File: src/rtl/ctrl_pipeline.sv
// ctrl_pipeline
// Pipelined control unit for the MIPS core. Decodes the instruction in ID,
// carries the resulting control word through the EX, MEM and WB stage
// registers, detects load-use and multiply-busy hazards, and tracks the
// latency of a multi-cycle MULTU.
//
// Parameters:
//   MD_LAT  MULTU execution latency in cycles (>= 1)
//   HAZ_EN  1 enables the load-use interlock, 0 leaves scheduling to software
// Ports:
//   clk, rst               clock and asynchronous active-high reset
//   instr_id, id_valid     instruction in ID and its valid flag
//   br_taken_ex            compare result for the BEQ held in EX
//   ext_op, npc_op         ID immediate extension and next-PC select
//   stall, flush_if        freeze PC and IF/ID, squash IF/ID
//   ex_alu_op, ex_alu_src  EX ALU control
//   ex_is_beq, ex_md_start EX holds a valid BEQ / MULTU
//   mem_re, mem_we         MEM read and write enables
//   wb_we, wb_addr, wb_sel register write-back control
//   md_busy                a MULTU is still in progress

module ctrl_pipeline #(
  parameter int MD_LAT = 4,
  parameter bit HAZ_EN = 1'b1
) (
  input  logic        clk,
  input  logic        rst,
  input  logic [31:0] instr_id,
  input  logic        id_valid,
  input  logic        br_taken_ex,
  output logic [1:0]  ext_op,
  output logic [1:0]  npc_op,
  output logic        stall,
  output logic        flush_if,
  output logic [2:0]  ex_alu_op,
  output logic        ex_alu_src,
  output logic        ex_is_beq,
  output logic        ex_md_start,
  output logic        mem_re,
  output logic        mem_we,
  output logic        wb_we,
  output logic [4:0]  wb_addr,
  output logic [1:0]  wb_sel,
  output logic        md_busy
);

  localparam int CW = $clog2(MD_LAT + 1);

  localparam logic [5:0] OP_RTYPE = 6'b000000;
  localparam logic [5:0] OP_ORI   = 6'b001101;
  localparam logic [5:0] OP_LUI   = 6'b001111;
  localparam logic [5:0] OP_LW    = 6'b100011;
  localparam logic [5:0] OP_SW    = 6'b101011;
  localparam logic [5:0] OP_BEQ   = 6'b000100;
  localparam logic [5:0] OP_J     = 6'b000010;
  localparam logic [5:0] OP_JAL   = 6'b000011;

  localparam logic [5:0] FN_ADDU  = 6'b100001;
  localparam logic [5:0] FN_SUBU  = 6'b100011;
  localparam logic [5:0] FN_SLL   = 6'b000000;
  localparam logic [5:0] FN_SRL   = 6'b000010;
  localparam logic [5:0] FN_SRA   = 6'b000011;
  localparam logic [5:0] FN_JR    = 6'b001000;
  localparam logic [5:0] FN_MULTU = 6'b011001;
  localparam logic [5:0] FN_MFLO  = 6'b010010;

  localparam logic [2:0] ALU_ADD = 3'd0;
  localparam logic [2:0] ALU_SUB = 3'd1;
  localparam logic [2:0] ALU_OR  = 3'd2;
  localparam logic [2:0] ALU_SLL = 3'd3;
  localparam logic [2:0] ALU_SRL = 3'd4;
  localparam logic [2:0] ALU_SRA = 3'd5;
  localparam logic [2:0] ALU_LUI = 3'd6;
  localparam logic [2:0] ALU_EQ  = 3'd7;

  // Control word carried by every stage register; all-zero is a bubble.
  typedef struct packed {
    logic       valid;
    logic [2:0] alu_op;
    logic       alu_src;
    logic       is_beq;
    logic       md_start;
    logic       mem_re;
    logic       mem_we;
    logic       wb_we;
    logic [4:0] wb_addr;
    logic [1:0] wb_sel;
  } ctrl_t;

  logic [5:0] op, funct;
  logic [4:0] rs, rt, rd;

  assign op    = instr_id[31:26];
  assign rs    = instr_id[25:21];
  assign rt    = instr_id[20:16];
  assign rd    = instr_id[15:11];
  assign funct = instr_id[5:0];

  ctrl_t         dec, ex_q, mem_q, wb_q;
  logic [1:0]    dec_ext, dec_npc;
  logic          use_rs, use_rt, is_jump, is_md, wr;
  logic          br_flush, load_use, md_hazard;
  logic [CW-1:0] md_cnt;

  // ID decode. Unrecognised encodings and invalid slots leave everything 0.
  always_comb begin
    dec     = '0;
    dec_ext = 2'd0;
    dec_npc = 2'd0;
    use_rs  = 1'b0;
    use_rt  = 1'b0;
    is_jump = 1'b0;
    is_md   = 1'b0;
    wr      = 1'b0;
    if (id_valid) begin
      case (op)
        OP_RTYPE: begin
          case (funct)
            FN_ADDU, FN_SUBU, FN_SLL, FN_SRL, FN_SRA: begin
              dec.valid   = 1'b1;
              use_rs      = 1'b1;
              use_rt      = 1'b1;
              wr          = 1'b1;
              dec.wb_addr = rd;
              case (funct)
                FN_SUBU: dec.alu_op = ALU_SUB;
                FN_SLL:  dec.alu_op = ALU_SLL;
                FN_SRL:  dec.alu_op = ALU_SRL;
                FN_SRA:  dec.alu_op = ALU_SRA;
                default: dec.alu_op = ALU_ADD;
              endcase
            end
            FN_JR: begin
              dec.valid = 1'b1;
              use_rs    = 1'b1;
              is_jump   = 1'b1;
              dec_npc   = 2'd3;
            end
            FN_MULTU: begin
              dec.valid    = 1'b1;
              use_rs       = 1'b1;
              is_md        = 1'b1;
              dec.md_start = 1'b1;
            end
            FN_MFLO: begin
              dec.valid   = 1'b1;
              use_rs      = 1'b1;
              is_md       = 1'b1;
              wr          = 1'b1;
              dec.wb_addr = rd;
              dec.wb_sel  = 2'd3;
            end
            default: ;
          endcase
        end
        OP_ORI: begin
          dec.valid   = 1'b1;
          dec.alu_op  = ALU_OR;
          dec.alu_src = 1'b1;
          dec_ext     = 2'd1;
          use_rs      = 1'b1;
          wr          = 1'b1;
          dec.wb_addr = rt;
        end
        OP_LUI: begin
          dec.valid   = 1'b1;
          dec.alu_op  = ALU_LUI;
          dec.alu_src = 1'b1;
          dec_ext     = 2'd2;
          wr          = 1'b1;
          dec.wb_addr = rt;
        end
        OP_LW: begin
          dec.valid   = 1'b1;
          dec.alu_src = 1'b1;
          dec.mem_re  = 1'b1;
          use_rs      = 1'b1;
          wr          = 1'b1;
          dec.wb_addr = rt;
          dec.wb_sel  = 2'd1;
        end
        OP_SW: begin
          dec.valid   = 1'b1;
          dec.alu_src = 1'b1;
          dec.mem_we  = 1'b1;
          use_rs      = 1'b1;
          use_rt      = 1'b1;
        end
        OP_BEQ: begin
          dec.valid  = 1'b1;
          dec.alu_op = ALU_EQ;
          dec.is_beq = 1'b1;
          use_rs     = 1'b1;
          use_rt     = 1'b1;
        end
        OP_J: begin
          dec.valid = 1'b1;
          is_jump   = 1'b1;
          dec_npc   = 2'd2;
        end
        OP_JAL: begin
          dec.valid   = 1'b1;
          is_jump     = 1'b1;
          dec_npc     = 2'd2;
          wr          = 1'b1;
          dec.wb_addr = 5'd31;
          dec.wb_sel  = 2'd2;
        end
        default: ;
      endcase
    end
    dec.wb_we = wr && (dec.wb_addr != 5'd0);
  end

  // Hazard resolution. A taken BEQ in EX overrides everything decoded in ID.
  // MFLO/MULTU also wait while the MULTU is still in EX, because the counter
  // only becomes busy on the following cycle.
  always_comb begin
    br_flush  = ex_q.is_beq && br_taken_ex;
    load_use  = HAZ_EN && ex_q.mem_re && (ex_q.wb_addr != 5'd0) &&
                ((use_rs && (rs == ex_q.wb_addr)) ||
                 (use_rt && (rt == ex_q.wb_addr)));
    md_hazard = is_md && (md_busy || ex_q.md_start);
    stall     = !br_flush && (load_use || md_hazard);
    flush_if  = br_flush || (is_jump && !stall);
    npc_op    = br_flush ? 2'd1 : dec_npc;
    ext_op    = dec_ext;
  end

  // Stage registers and the MULTU latency counter.
  always_ff @(posedge clk or posedge rst) begin
    if (rst) begin
      ex_q   <= '0;
      mem_q  <= '0;
      wb_q   <= '0;
      md_cnt <= '0;
    end else begin
      ex_q  <= (stall || br_flush) ? '0 : dec;
      mem_q <= ex_q;
      wb_q  <= mem_q;
      if (ex_q.md_start)
        md_cnt <= CW'(MD_LAT);
      else if (md_cnt != '0)
        md_cnt <= md_cnt - CW'(1);
    end
  end

  assign ex_alu_op   = ex_q.alu_op;
  assign ex_alu_src  = ex_q.alu_src;
  assign ex_is_beq   = ex_q.is_beq;
  assign ex_md_start = ex_q.md_start;
  assign mem_re      = mem_q.mem_re;
  assign mem_we      = mem_q.mem_we;
  assign wb_we       = wb_q.wb_we;
  assign wb_addr     = wb_q.wb_addr;
  assign wb_sel      = wb_q.wb_sel;
  assign md_busy     = (md_cnt != '0);

  logic unused_bits;
  assign unused_bits = ^{wb_q.valid, wb_q.alu_op, wb_q.alu_src, wb_q.is_beq,
                         wb_q.md_start, wb_q.mem_re, wb_q.mem_we, instr_id[10:6]};

endmodule

File: config.mk
export PLATFORM = asap7
export DESIGN_NAME = ctrl_pipeline
export DESIGN_NICKNAME = d
export VERILOG_FILES = /design/src/rtl/ctrl_pipeline.sv
export SDC_FILE = /design/constraint.sdc
export NUM_CORES = 1
export LEC_CHECK = 0
export ABC_AREA = 1
export BUFFER_PORTS_ARGS = -buffer_cell BUFx2_ASAP7_75t_R
export CAP_MARGIN = 20
export CELL_PAD_IN_SITES_DETAIL_PLACEMENT = 0
export CELL_PAD_IN_SITES_GLOBAL_PLACEMENT = 1
export CORE_MARGIN = 2
export CORE_UTILIZATION = 48
export CORNER = TC
export CTS_BUF_LIST = BUFx4_ASAP7_75t_R BUFx8_ASAP7_75t_R
export DETAILED_ROUTE_END_ITERATION = 6
export PLACE_DENSITY_LB_ADDON = 0.2
export SYNTH_ARGS = -nofsm -noshare
export SYNTH_HDL_FRONTEND = slang
export SYNTH_SLANG_ARGS = --single-unit
File: constraint.sdc
# times in ps, capacitances in fF
create_clock -name clk -period 720 [get_ports clk]
set_clock_uncertainty 15 [all_clocks]
set_input_delay 72 -clock clk [delete_from_list [all_inputs] [get_ports clk]]
set_output_delay 72 -clock clk [all_outputs]
set_load 2 [all_outputs]
After elaboration in Yosys (flattened, before gate mapping):

Index checks and enable logic that the tools add are counted.

* output and inout port bits: 23
* word-level logic and storage cells: 106
* input port bits: 36
* register bits: 37

* $add $sub $neg: 1
* equality and inequality tests: 16
* multiplexer cells: 39
* reduce and logical (&&, ||, !) cells: 32

Operators with widths (number)
* $eq 6x2->1 const B: 4
* $eq 6x6->1 const B: 4
* $pmux 3 s4: 2
* $eq 6x4->1 const B: 3
* $mux 1: 17
* $mux 16: 1
* $pmux 5 s3: 1
* $eq 6x5->1 const B: 2
* $logic_not 6->1: 2
* $reduce_or 4->1: 3
* $eq 5x5->1: 2
* $mux 2: 5
* $reduce_bool 5->1: 2
* $logic_and 1x1->1: 9
* $mux 3: 3
* $mux 8: 1
* $pmux 1 s2: 4
* $pmux 2 s2: 2
* $reduce_or 8->1: 1
* $mux 7: 1
* $eq 6x3->1 const B: 1
* $pmux 2 s3: 1
* $reduce_or 2->1: 3
* $reduce_or 6->1: 1
* 8 further kinds: 13

Longest topological paths before layout:

Gate-level depths: netlist of the first run.

* depth after elaboration: 13
* depth in mapped cells: 10
* gate-level depth less buffers: 10

Worst setup path after synthesis of the first run:

No wires, ideal clock.

* path type: register to output
* from: register ex_q[3] (netlist bit)
* to: output stall
* data required time: 633.0 ps
* slack: 371.2 ps
* cell stages (with the launch flop): 9
* arrival time: 261.8 ps
* path buffers: 0
* cell sequence: DFFASRHQNx1 > XOR2x2 > NAND3x2 > NOR2x2 > OAI21x1 > INVx2 > OAI21x1 > OAI21x1 > AND2x2

* cells in the longest elaborated chain, start to end: 6

Ends and longest elaborated chain
* start: declaration: line 99 `ctrl_t dec, ex_q, mem_q, wb_q;`
* start signal: assignment: line 238 `ex_q <= (stall || br_flush) ? '0 : dec;`
* $eq 5x5->1 (on tied branches): line 221, 222
* $logic_and 1x1->1 (on tied branches): line 221, 222
* $logic_or 1x1->1: line 221 `((use_rs && (rs == ex_q.wb_addr)) ||`
* $logic_and 1x1->1 (*): line 220 `load_use = HAZ_EN && ex_q.mem_re && (ex_q.wb_addr != 5'd0) &&`
* $logic_or 1x1->1 (*): line 224 `stall = !br_flush && (load_use || md_hazard);`
* $logic_and 1x1->1 (*): line 224
* end: declaration: line 33 `output logic stall,`

Mark *: on every way between the ends. The rest lies on a longest branch, timed or not.

Worst setup path after layout of the first run:

Ends and elaborated chain as after synthesis.

==> metrics, run 1 <==
end point of the critical path stall; Startpoint Class flip-flop; wl on M2 183 um; fin nets roughly 360; DR vias/cell between 5 and 6; Tcrit/Tclk final 62.2%; slowest cell on the critical path DFFASRHQNx1; final WL 556 um; Synth Flop Type DFFASRHQNx1; slowest cell delay on critical path 78 ps; M2 usage under 10%; DR iter-0 viols 83; root buffer cell BUFx4; Worst Setup SP ex_q[3]$_DFF_PP0_; DIE AREA about 150 um2; Worst-Skew Late Latency approximately 56 ps; min cycle time layout 448 ps; Fin. Hold Viols 0; status complete, no violations; Leak Pwr 26.3 nW; largest net degree at the start of global routing 38; Slew HR 62.2%; M4 WL post-DR 59 um; core area 63.4 um2; RSZ-0062 raised after global routing false; Cell Area, Synth roughly 32 um2; Critical R2R Capture ex_alu_op[2]$_DFF_PP0_; Initial Utilization between 50% and 60%; post-synth cell types 31; via count 2022; hold crit path type primary input to flip-flop; Setup crit end kind primary output; # DRC 0; Synth Instances about 230; Die Y-Extent about 12 um; kind of cell adding the most delay to the critical path compound AO/OA/AOI/OAI gates; # port buffers 53; final setup vio count 0; kind of critical path flip-flop to primary output; global route total overflow 0; WL per Instance 1.47 um; number of synthesized register bits 37; CP Buf/Inv Count 2; CP most frequent cell OAI21x1; Crit. path cell count 9; reg2reg setup slack between 300 and 400 ps; Critical Path RT approximately 630 ps; Peak VDD IR 0.744 mV; MaxCap Viol Count 0; GP Congestion 0.538; gr usage total 4.81%; TritonCTS clock tree built; YS warnings 1; cts repair resizes 0; routed wl M3 approximately 270 um; antenna viol nets, final 0; share of the yosys chip area belonging to registers 43.7%; most common cell in the synthesized netlist INVx1; worst path cell trace XOR2x2 > NAND3x2 > NOR2x2 > OAI21x1 > INVx2 > OAI21x1 > OAI21x1 > AND2x2 > BUFx2; Num CTS Buffers 5; number of global-route vias before repair slightly above 2000; Die X about 12 um; ys async rst share 100%; pwr/cell area 2680 nW/um2; Syn Area/Cell 0.141 um2; max frequency 2230 MHz; final core utilization 62.5%; Arr. time, crit path approximately 360 ps; H-tree Lvls 2; TNS Setup 0 ps; # diodes 0; Synth top area share 43.7%; IO Count just under 60; M4 usage 2.23%; cell row count 29; critical path fanouts, max 7; GRT busiest layer M3; fraction of layout cells with a size suffix above 1 32.5%; FF-to-FF path depth 8; area grow syn2layout 23.4%; TritonRoute pass-1 iters 3; worst slew pin tran 121 ps; Synth area leader DFFASRHQNx1; hpwl dp 486 um; hold path depth 3; Slew Viols, Final 0; FF-to-FF Start ex_q[3]$_DFF_PP0_; Reg clk slew, reported paths 24 ps; Max clock buf depth 2; Clock Sinks 37; # hold bufs at CTS 0; ranking of synthesized cells by area DFFASRHQNx1, INVx1, NOR2x2; Final Power 0.000106 W; Setup Buffers After CTS 0; Post-synth top cells INVx1, DFFASRHQNx1, NAND2x1, NOR2x1, NOR2x2; GRT M3 Usage 9.64%; first-pass GRT wire length 923 um
-- how the worst min path moves through the flow --
| stage | from | endpoint | slack, ps |
|---|---|---|---|
| 2_1_floorplan | ex_q[0]$_DFF_PP0_ | mem_q[0]$_DFF_PP0_ | 32 |
| 3_3_place_gp | mem_q[0]$_DFF_PP0_ | wb_sel[0]$_DFF_PP0_ | 32 |
| 3_5_place_dp | mem_q[7]$_DFF_PP0_ | wb_we$_DFF_PP0_ | 32 |
| 4_1_cts | instr_id[11] | ex_q[2]$_DFF_PP0_ | 28 |
| 5_1_grt | instr_id[11] | ex_q[2]$_DFF_PP0_ | 28 |
| 6_report | instr_id[11] | ex_q[2]$_DFF_PP0_ | 29 |
-- placed cells by master, fill, tap and decap left out, drive strengths merged --
cell / instances
NAND3: 4
OA31: 1
AO21: 1
INV: 63
OR2: 1
AOI22: 2
OR3: 3
AND4: 1
DFFASRHQN: 37
AND5: 1
XNOR2: 3
NOR3: 3
OR4: 3
TIEHI: 37
AND2: 5
OA21: 3
XOR2: 8
NAND2: 20
AND3: 5
OA211: 1
BUF: 60
AOI211: 6
AOI21: 9
OAI21: 12
NOR2: 31
-- cell families after synthesis --
kind of cell,count (synthesis),share of synthesized area (%)
and+or+nand+nor,77,26.2
xor gates and xnor gates,11,5.58
other,1,0.136
DFF,37,43.7
AOI/OAI and AO/OA,35,14.1
buffers and inverters,66,10.3
-- where the power goes --
group          leakage [nW]  internal, W  switching [W]
Sequential             5.30    0.0000383     0.00000181
Clock                  1.01    0.0000184      0.0000205
Combinational          20.0    0.0000119      0.0000152
-- flip-flops by register name, indices dropped and copies added, names as in the netlist --
register / cells
ex_md_start: 1
mem_q: 8
ex_alu_op: 3
ex_q: 10
wb_sel: 2
wb_we: 1
mem_we: 1
ex_alu_src: 1
mem_re: 1
ex_is_beq: 1
wb_addr: 5
md_cnt: 3
-- tightest hold or removal path, stage by stage --
cell	delay, ps
BUFx2	16
AOI21x1	16
NOR2x2	12
-- through the flow --
stage                     setup slack [ps]  cells  instance area, um2  hold slack [ps]
final                                  272    378                39.6             28.7
after global routing                   256    378                39.6             28.1
after CTS                              271    378                39.6             28.0
after detailed placement               326    370                38.8             31.9
after global placement                 326    370                38.8             31.7
after floorplan                        371    263                33.7             31.6
-- layer usage --
layer / share of wire [%] / vias up
M1: - / 826
M2: 33 / 1072
M3: 49 / 89
M4: 11 / 35
M5: 7.7 / 0
M6: 0 / 0
M7: 0 / -
-- layout make-up --
cell class                 count  area [um2]
fill                         396        23.8
multi-input combinational    123        14.7
sequential                    37        14.0
timing repair buffer          54        3.95
inverter                      61        2.77
tap                           58        1.69
tie                           37        1.62
clock buffer                   6       0.685
clock inverter                 2       0.160
(Power assumes the default switching activity.)
==> run 2, diff against run 1 <==
--- a/config.mk
+++ b/config.mk
@@ -11,7 +11,7 @@
 export CELL_PAD_IN_SITES_DETAIL_PLACEMENT = 0
 export CELL_PAD_IN_SITES_GLOBAL_PLACEMENT = 1
 export CORE_MARGIN = 2
-export CORE_UTILIZATION = 48
+export CORE_UTILIZATION = 44
 export CORNER = TC
 export CTS_BUF_LIST = BUFx4_ASAP7_75t_R BUFx8_ASAP7_75t_R
 export DETAILED_ROUTE_END_ITERATION = 6
==> constraint.sdc (replaced) <==
# times in ps, capacitances in fF
create_clock -name clk -period 430 [get_ports clk]
set_clock_uncertainty 15 [all_clocks]
set_input_delay 43 -clock clk [delete_from_list [all_inputs] [get_ports clk]]
set_output_delay 43 -clock clk [all_outputs]
set_load 2 [all_outputs]
==> metrics, run 2 (synthesized netlist as in run 1, its figures left out) <==
# DRC 0 (unchanged); kind of critical path flip-flop to primary output; MaxCap Viol Count 0 (unchanged); GP Congestion 0.522 (-3.0%); gr usage total 4.44% (-0.37 points); DR iter-0 viols 58 (-30%); DIE AREA 157 um2 (+6.0%); first-pass GRT wire length 926 um (+0.33%); # port buffers 53 (unchanged); Startpoint Class flip-flop; TritonCTS clock tree built; Tcrit/Tclk final 95.8%; Die Y-Extent 12.5 um (+3.0%); IO Count 59 (unchanged); Critical Path RT 372 ps (-261 ps); antenna viol nets, final 0 (unchanged); hold crit path type primary input to flip-flop; # diodes 0 (unchanged); Placed Area 38.9 um2 (+0.30%); TritonRoute pass-1 iters 2 (-1); Max clock buf depth 2 (unchanged); worst slew pin tran 190 ps (+68.5 ps); Die X 12.5 um (+3.0%); Peak VDD IR 1.38 mV (+85%); fin nets 361 (+1.7%); Initial Utilization 45.3% (-5.4 points); FF-to-FF Start ex_q[3]$_DFF_PP0_; cell row count 31 (+6.9%); largest net degree at the start of global routing 24 (-37%); Fin. Hold Viols 0 (unchanged); Worst-Skew Late Latency 55 ps (about the same); RSZ-0062 raised after global routing false; core area 71.0 um2 (+12%); Hold Path Origin instr_id[14]; TNS Setup 0 ps (unchanged); fraction of layout cells with a size suffix above 1 33.7% (+1.2 points); Top reg by flops ex_q; number of global-route vias before repair 1984 (-1.5%); Slew HR 40.8% (-21 points); via count 1994 (-1.4%); max frequency 2430 MHz; Setup WS pre-CTS 72.0 ps (-254 ps); DR vias/cell 5.14 (-3.9%); status complete, no violations; Reg clk slew, reported paths 22 ps (-2 ps); cts repair resizes 0 (unchanged); final WL 553 um (-0.54%); Num CTS Buffers 5 (unchanged); Arr. time, crit path 354 ps (-7 ps); final setup margin 17.9 ps (-254 ps); pwr/cell area 4240 nW/um2 (+58%); Clock Sinks 37 (unchanged); global route total overflow 0 (unchanged); root buffer cell BUFx4; Slew Viols, Final 0 (unchanged); Leak Pwr 27.1 nW (+3.3%); min cycle time layout 412 ps; Setup crit end kind primary output; final setup vio count 0 (unchanged); most frequent cells in the layout INVx1, BUFx2, DFFASRHQNx1, TIEHIx1, NAND2x1; H-tree Lvls 2 (unchanged); area grow syn2layout 24.9%; WL per Instance 1.43 um (-3.1%); hpwl dp 481 um (-0.91%); Worst Setup SP ex_q[3]$_DFF_PP0_; number of flip-flops under the largest register name 10 (unchanged); fin area 40.1 um2 (+1.3%); critical path fanouts, max 6 (-1)
-- run 2: cell count changes in the layout (fill, tap and decap cells not counted), sizes merged --
cell / delta
BUF: +5
INV: +1
-- run 2: metal layers --
layer | global-route usage (%) | up-vias | wire length, um
M7 | 0 | - | 0
M6 | 0 | 0 | 0
M5 | 2.25 | 0 | 36
M4 | 1.85 | 36 | 40
M3 | 9.04 | 85 | 272
M2 | 8.57 | 1035 | 203
M1 | - | 838 | -
-- run 2: repair_timing --
item | in CTS | in global routing
setup endpoints to repair | 0 | 2
hold endpoints to repair | 1 | 0
setup buffers | 0 | 5
hold buffers | 1 | 0
-- run 2: final timing paths --
kind / end / slack (ps) / depth (start not counted)
max: stall / 18 / 9
min: ex_q[5]$_DFF_PP0_ / 2 / 3
max reg2reg: ex_q[0]$_DFF_PP0_ / 104 / 9
min reg2reg: mem_q[0]$_DFF_PP0_ / 29 / 1
max in group asynchronous: md_cnt[1]$_DFFE_PP0P_ / 283 / 3
min in group asynchronous: wb_sel[1]$_DFF_PP0_ / 16 / 2
-- run 2: metrics by stage --
| step | power, W | hold slack, ps | util, % | std cells |
|---|---|---|---|---|
| after global placement | 0.000114 | 31.7 | 54.8 | 374 |
| final | 0.000170 | 1.57 | 56.5 | 388 |
| after global routing | 0.000178 | 0.780 | 56.5 | 388 |
| after floorplan | 0.000104 | 31.6 | - | 263 |
| after CTS | 0.000172 | 0.857 | 55.9 | 383 |
| after detailed placement | 0.000115 | 32.0 | 54.8 | 374 |
-- run 2: power breakdown --
| group | switching, W | internal [W] | leakage [nW] | total (W) |
|---|---|---|---|---|
| Clock | 0.0000342 | 0.0000233 | 0.801 | 0.0000575 |
| Sequential | 0.00000298 | 0.0000642 | 5.30 | 0.0000672 |
| Combinational | 0.0000254 | 0.0000202 | 21.0 | 0.0000456 |
-- run 2: layout make-up --
class	count	area, um2
fill	437	30.8
multi-input combinational	123	14.7
sequential	37	14.0
timing repair buffer	60	4.46
inverter	61	2.77
tap	62	1.81
tie	37	1.62
clock buffer	5	0.510
clock inverter	3	0.204
-- run 2: worst max-delay path, stage by stage, from the launching register on --
cell and delay [ps]:
DFFASRHQNx1 77, XOR2x2 41, NAND3x2 18, NOR2x2 18, OAI21x1 25, INVx2 15
OAI21x1 17, OAI21x1 33, AND2x2 30, BUFx2 21
==> run 3, diff against run 2 <==
--- a/config.mk
+++ b/config.mk
@@ -15,7 +15,7 @@
 export CORNER = TC
 export CTS_BUF_LIST = BUFx4_ASAP7_75t_R BUFx8_ASAP7_75t_R
 export DETAILED_ROUTE_END_ITERATION = 6
-export PLACE_DENSITY_LB_ADDON = 0.2
+export PLACE_DENSITY = 0.92
 export SYNTH_ARGS = -nofsm -noshare
 export SYNTH_HDL_FRONTEND = slang
 export SYNTH_SLANG_ARGS = --single-unit
==> metrics, run 3 (synthesized netlist as in run 1, its figures left out) <==
status complete, no violations; Startpoint Class flip-flop; dpl cells 374 (unchanged); root buffer cell BUFx4; Slew HR 62.0% (+21 points); Int Pwr 0.000109 W (+1.1%); min cycle time layout 408 ps (-4.23 ps); area occupied by registers 14.0 um2 (unchanged); number of flip-flops under the largest register name 10 (unchanged); M4 WL post-DR 55 um (+38%); first-pass GRT wire length 910 um (-1.7%); cts repair resizes 0 (unchanged); critical path fanouts, max 5 (-1); Initial Utilization 45.3% (unchanged); # diodes 0 (unchanged); Die Y-Extent 12.5 um (unchanged); Fin. Hold Viols 0 (unchanged); Setup WS pre-CTS 73.8 ps (+1.83 ps); Placed Area 38.9 um2 (unchanged); area grow syn2layout 24.6%; TritonRoute pass-1 iters 3 (+1); hold crit path type primary input to flip-flop; kind of critical path flip-flop to primary output; max frequency 2450 MHz (+1.0%); gr usage total 4.42% (-0.024 points); top layer in use M5; Setup crit end kind primary output; Layout Cells excl Fill 386 (-0.52%); final setup margin 22.1 ps (+4.23 ps); core area 71.0 um2 (unchanged); Leak Pwr 26.8 nW (-1.1%); reg2reg setup slack 108 ps (+4 ps); number of global-route vias before repair 1950 (-1.7%); Top reg by flops ex_q; hpwl dp 487 um (+1.1%); IO Count 59 (unchanged); Hold Path Origin instr_id[13]; WL per Instance 1.42 um (-0.21%); Final Power 0.000174 W (+2.2%); Hold Crit Endpoint ex_q[4]$_DFF_PP0_; Max clock buf depth 2 (unchanged); sequential share of power 38.7% (-0.7 points); FILL cells 385 (-12%); total net switching power 0.0000652 W (+4.2%); Clock Power Share 35.0% (+1.2 points); final WL 549 um (-0.72%); DR vias/cell 5.24 (+1.9%); largest net degree at the start of global routing 38 (+58%); Critical Path RT 372 ps (about the same); area of the multi-input gates 14.7 um2 (unchanged); final setup vio count 0 (unchanged); pwr/cell area 4350 nW/um2 (+2.5%); fraction of layout cells with a size suffix above 1 33.3% (-0.41 points); Net Sw Frac 37.5% (+0.71 points); worst slew pin tran 122 ps (-67.8 ps); Worst-Skew Late Latency 56 ps (about the same); Clock Sinks 37 (unchanged); DR iter-0 viols 37 (-36%); cell row count 31 (unchanged); Num CTS Buffers 5 (unchanged); Arr. time, crit path 350 ps (-4 ps); H-tree Lvls 2 (unchanged); global route total overflow 0 (unchanged); most frequent cells in the layout INVx1, BUFx2, DFFASRHQNx1, TIEHIx1, NAND2x1; Reg clk slew, reported paths 24 ps (about the same); MaxCap Viol Count 0 (unchanged); # port buffers 53 (unchanged); TNS Setup 0 ps (unchanged); Critical R2R Capture ex_alu_op[2]$_DFF_PP0_; # DRC 0 (unchanged); combinational power share 26.3% (-0.5 points); Die X 12.5 um (unchanged); fin nets 359 (-0.55%); routed wl M3 271 um (-0.37%); GP Congestion 0.518 (-0.77%); Tcrit/Tclk final 94.9% (-0.98 points); antenna viol nets, final 0 (unchanged); DIE AREA 157 um2 (unchanged); RSZ-0062 raised after global routing false; via count 2021 (+1.4%); TritonCTS clock tree built; wl on M2 190 um (-6.4%); Slew Viols, Final 0 (unchanged); Peak VDD IR 1.22 mV (-11%); FF-to-FF Start ex_q[3]$_DFF_PP0_; hold path depth 3 (unchanged); FF-to-FF path depth 8 (-1); fin area 40.0 um2 (-0.29%)
run 3: cell count changes in the layout (fill, tap and decap cells not counted), sizes merged:
cell | before | now
BUF | 65 | 63
run 3: power groups by stage:
stage | clock network, W | logic (W) | registers, W
2_1_floorplan | 0 | 0.0000354 | 0.0000689
3_3_place_gp | 0 | 0.0000452 | 0.0000690
3_5_place_dp | 0 | 0.0000459 | 0.0000693
4_1_cts | 0.0000614 | 0.0000462 | 0.0000673
5_1_grt | 0.0000645 | 0.0000486 | 0.0000677
6_report | 0.0000609 | 0.0000458 | 0.0000674
run 3: worst max-delay path by stage:
| stage | startpoint | end | cells after the start |
|---|---|---|---|
| final | ex_q[3]$_DFF_PP0_ | stall | 9 |
| after global routing | ex_q[3]$_DFF_PP0_ | stall | 9 |
| after CTS | ex_q[3]$_DFF_PP0_ | stall | 9 |
| after detailed placement | ex_q[3]$_DFF_PP0_ | stall | 9 |
| after global placement | ex_q[3]$_DFF_PP0_ | stall | 9 |
| after floorplan | ex_q[3]$_DFF_PP0_ | stall | 8 |
run 3: layer usage:
metal	up-vias	track usage (%)
M5	0	1.97
M3	105	9.06
M6	0	0
M2	1053	8.36
M7	-	0
M4	30	2.19
M1	833	-
run 3: cell type report:
cell class	count	share of cell area, %
clock inverter	3	0.656
inverter	61	6.92
tap	62	4.52
tie	37	4.05
clock buffer	5	1.28
sequential	37	35.1
timing repair buffer	58	10.7
multi-input combinational	123	36.8
run 3: repair_timing:
| item | CTS | global route |
|---|---|---|
| hold buffers | 1 | 0 |
| endpoints found under the hold margin | 1 | 0 |
| endpoints found under the setup margin | 0 | 1 |
| setup buffers | 0 | 3 |
run 3: worst max-delay path: stages (launching register included):
cell and delay (ps):
DFFASRHQNx1 78, XOR2x2 42, NAND3x2 18, NOR2x2 18, OAI21x1 24, INVx2 15, OAI21x1 17, OAI21x1 31
AND2x2 29, BUFx2 21
run 3: metrics by stage:
step | util (%) | hold WS [ps]
after floorplan | - | 31.6
after global placement | 54.8 | 31.8
after detailed placement | 54.8 | 31.9
after CTS | 56.0 | 0.495
after global routing | 56.4 | 0.142
final | 56.4 | 1.56
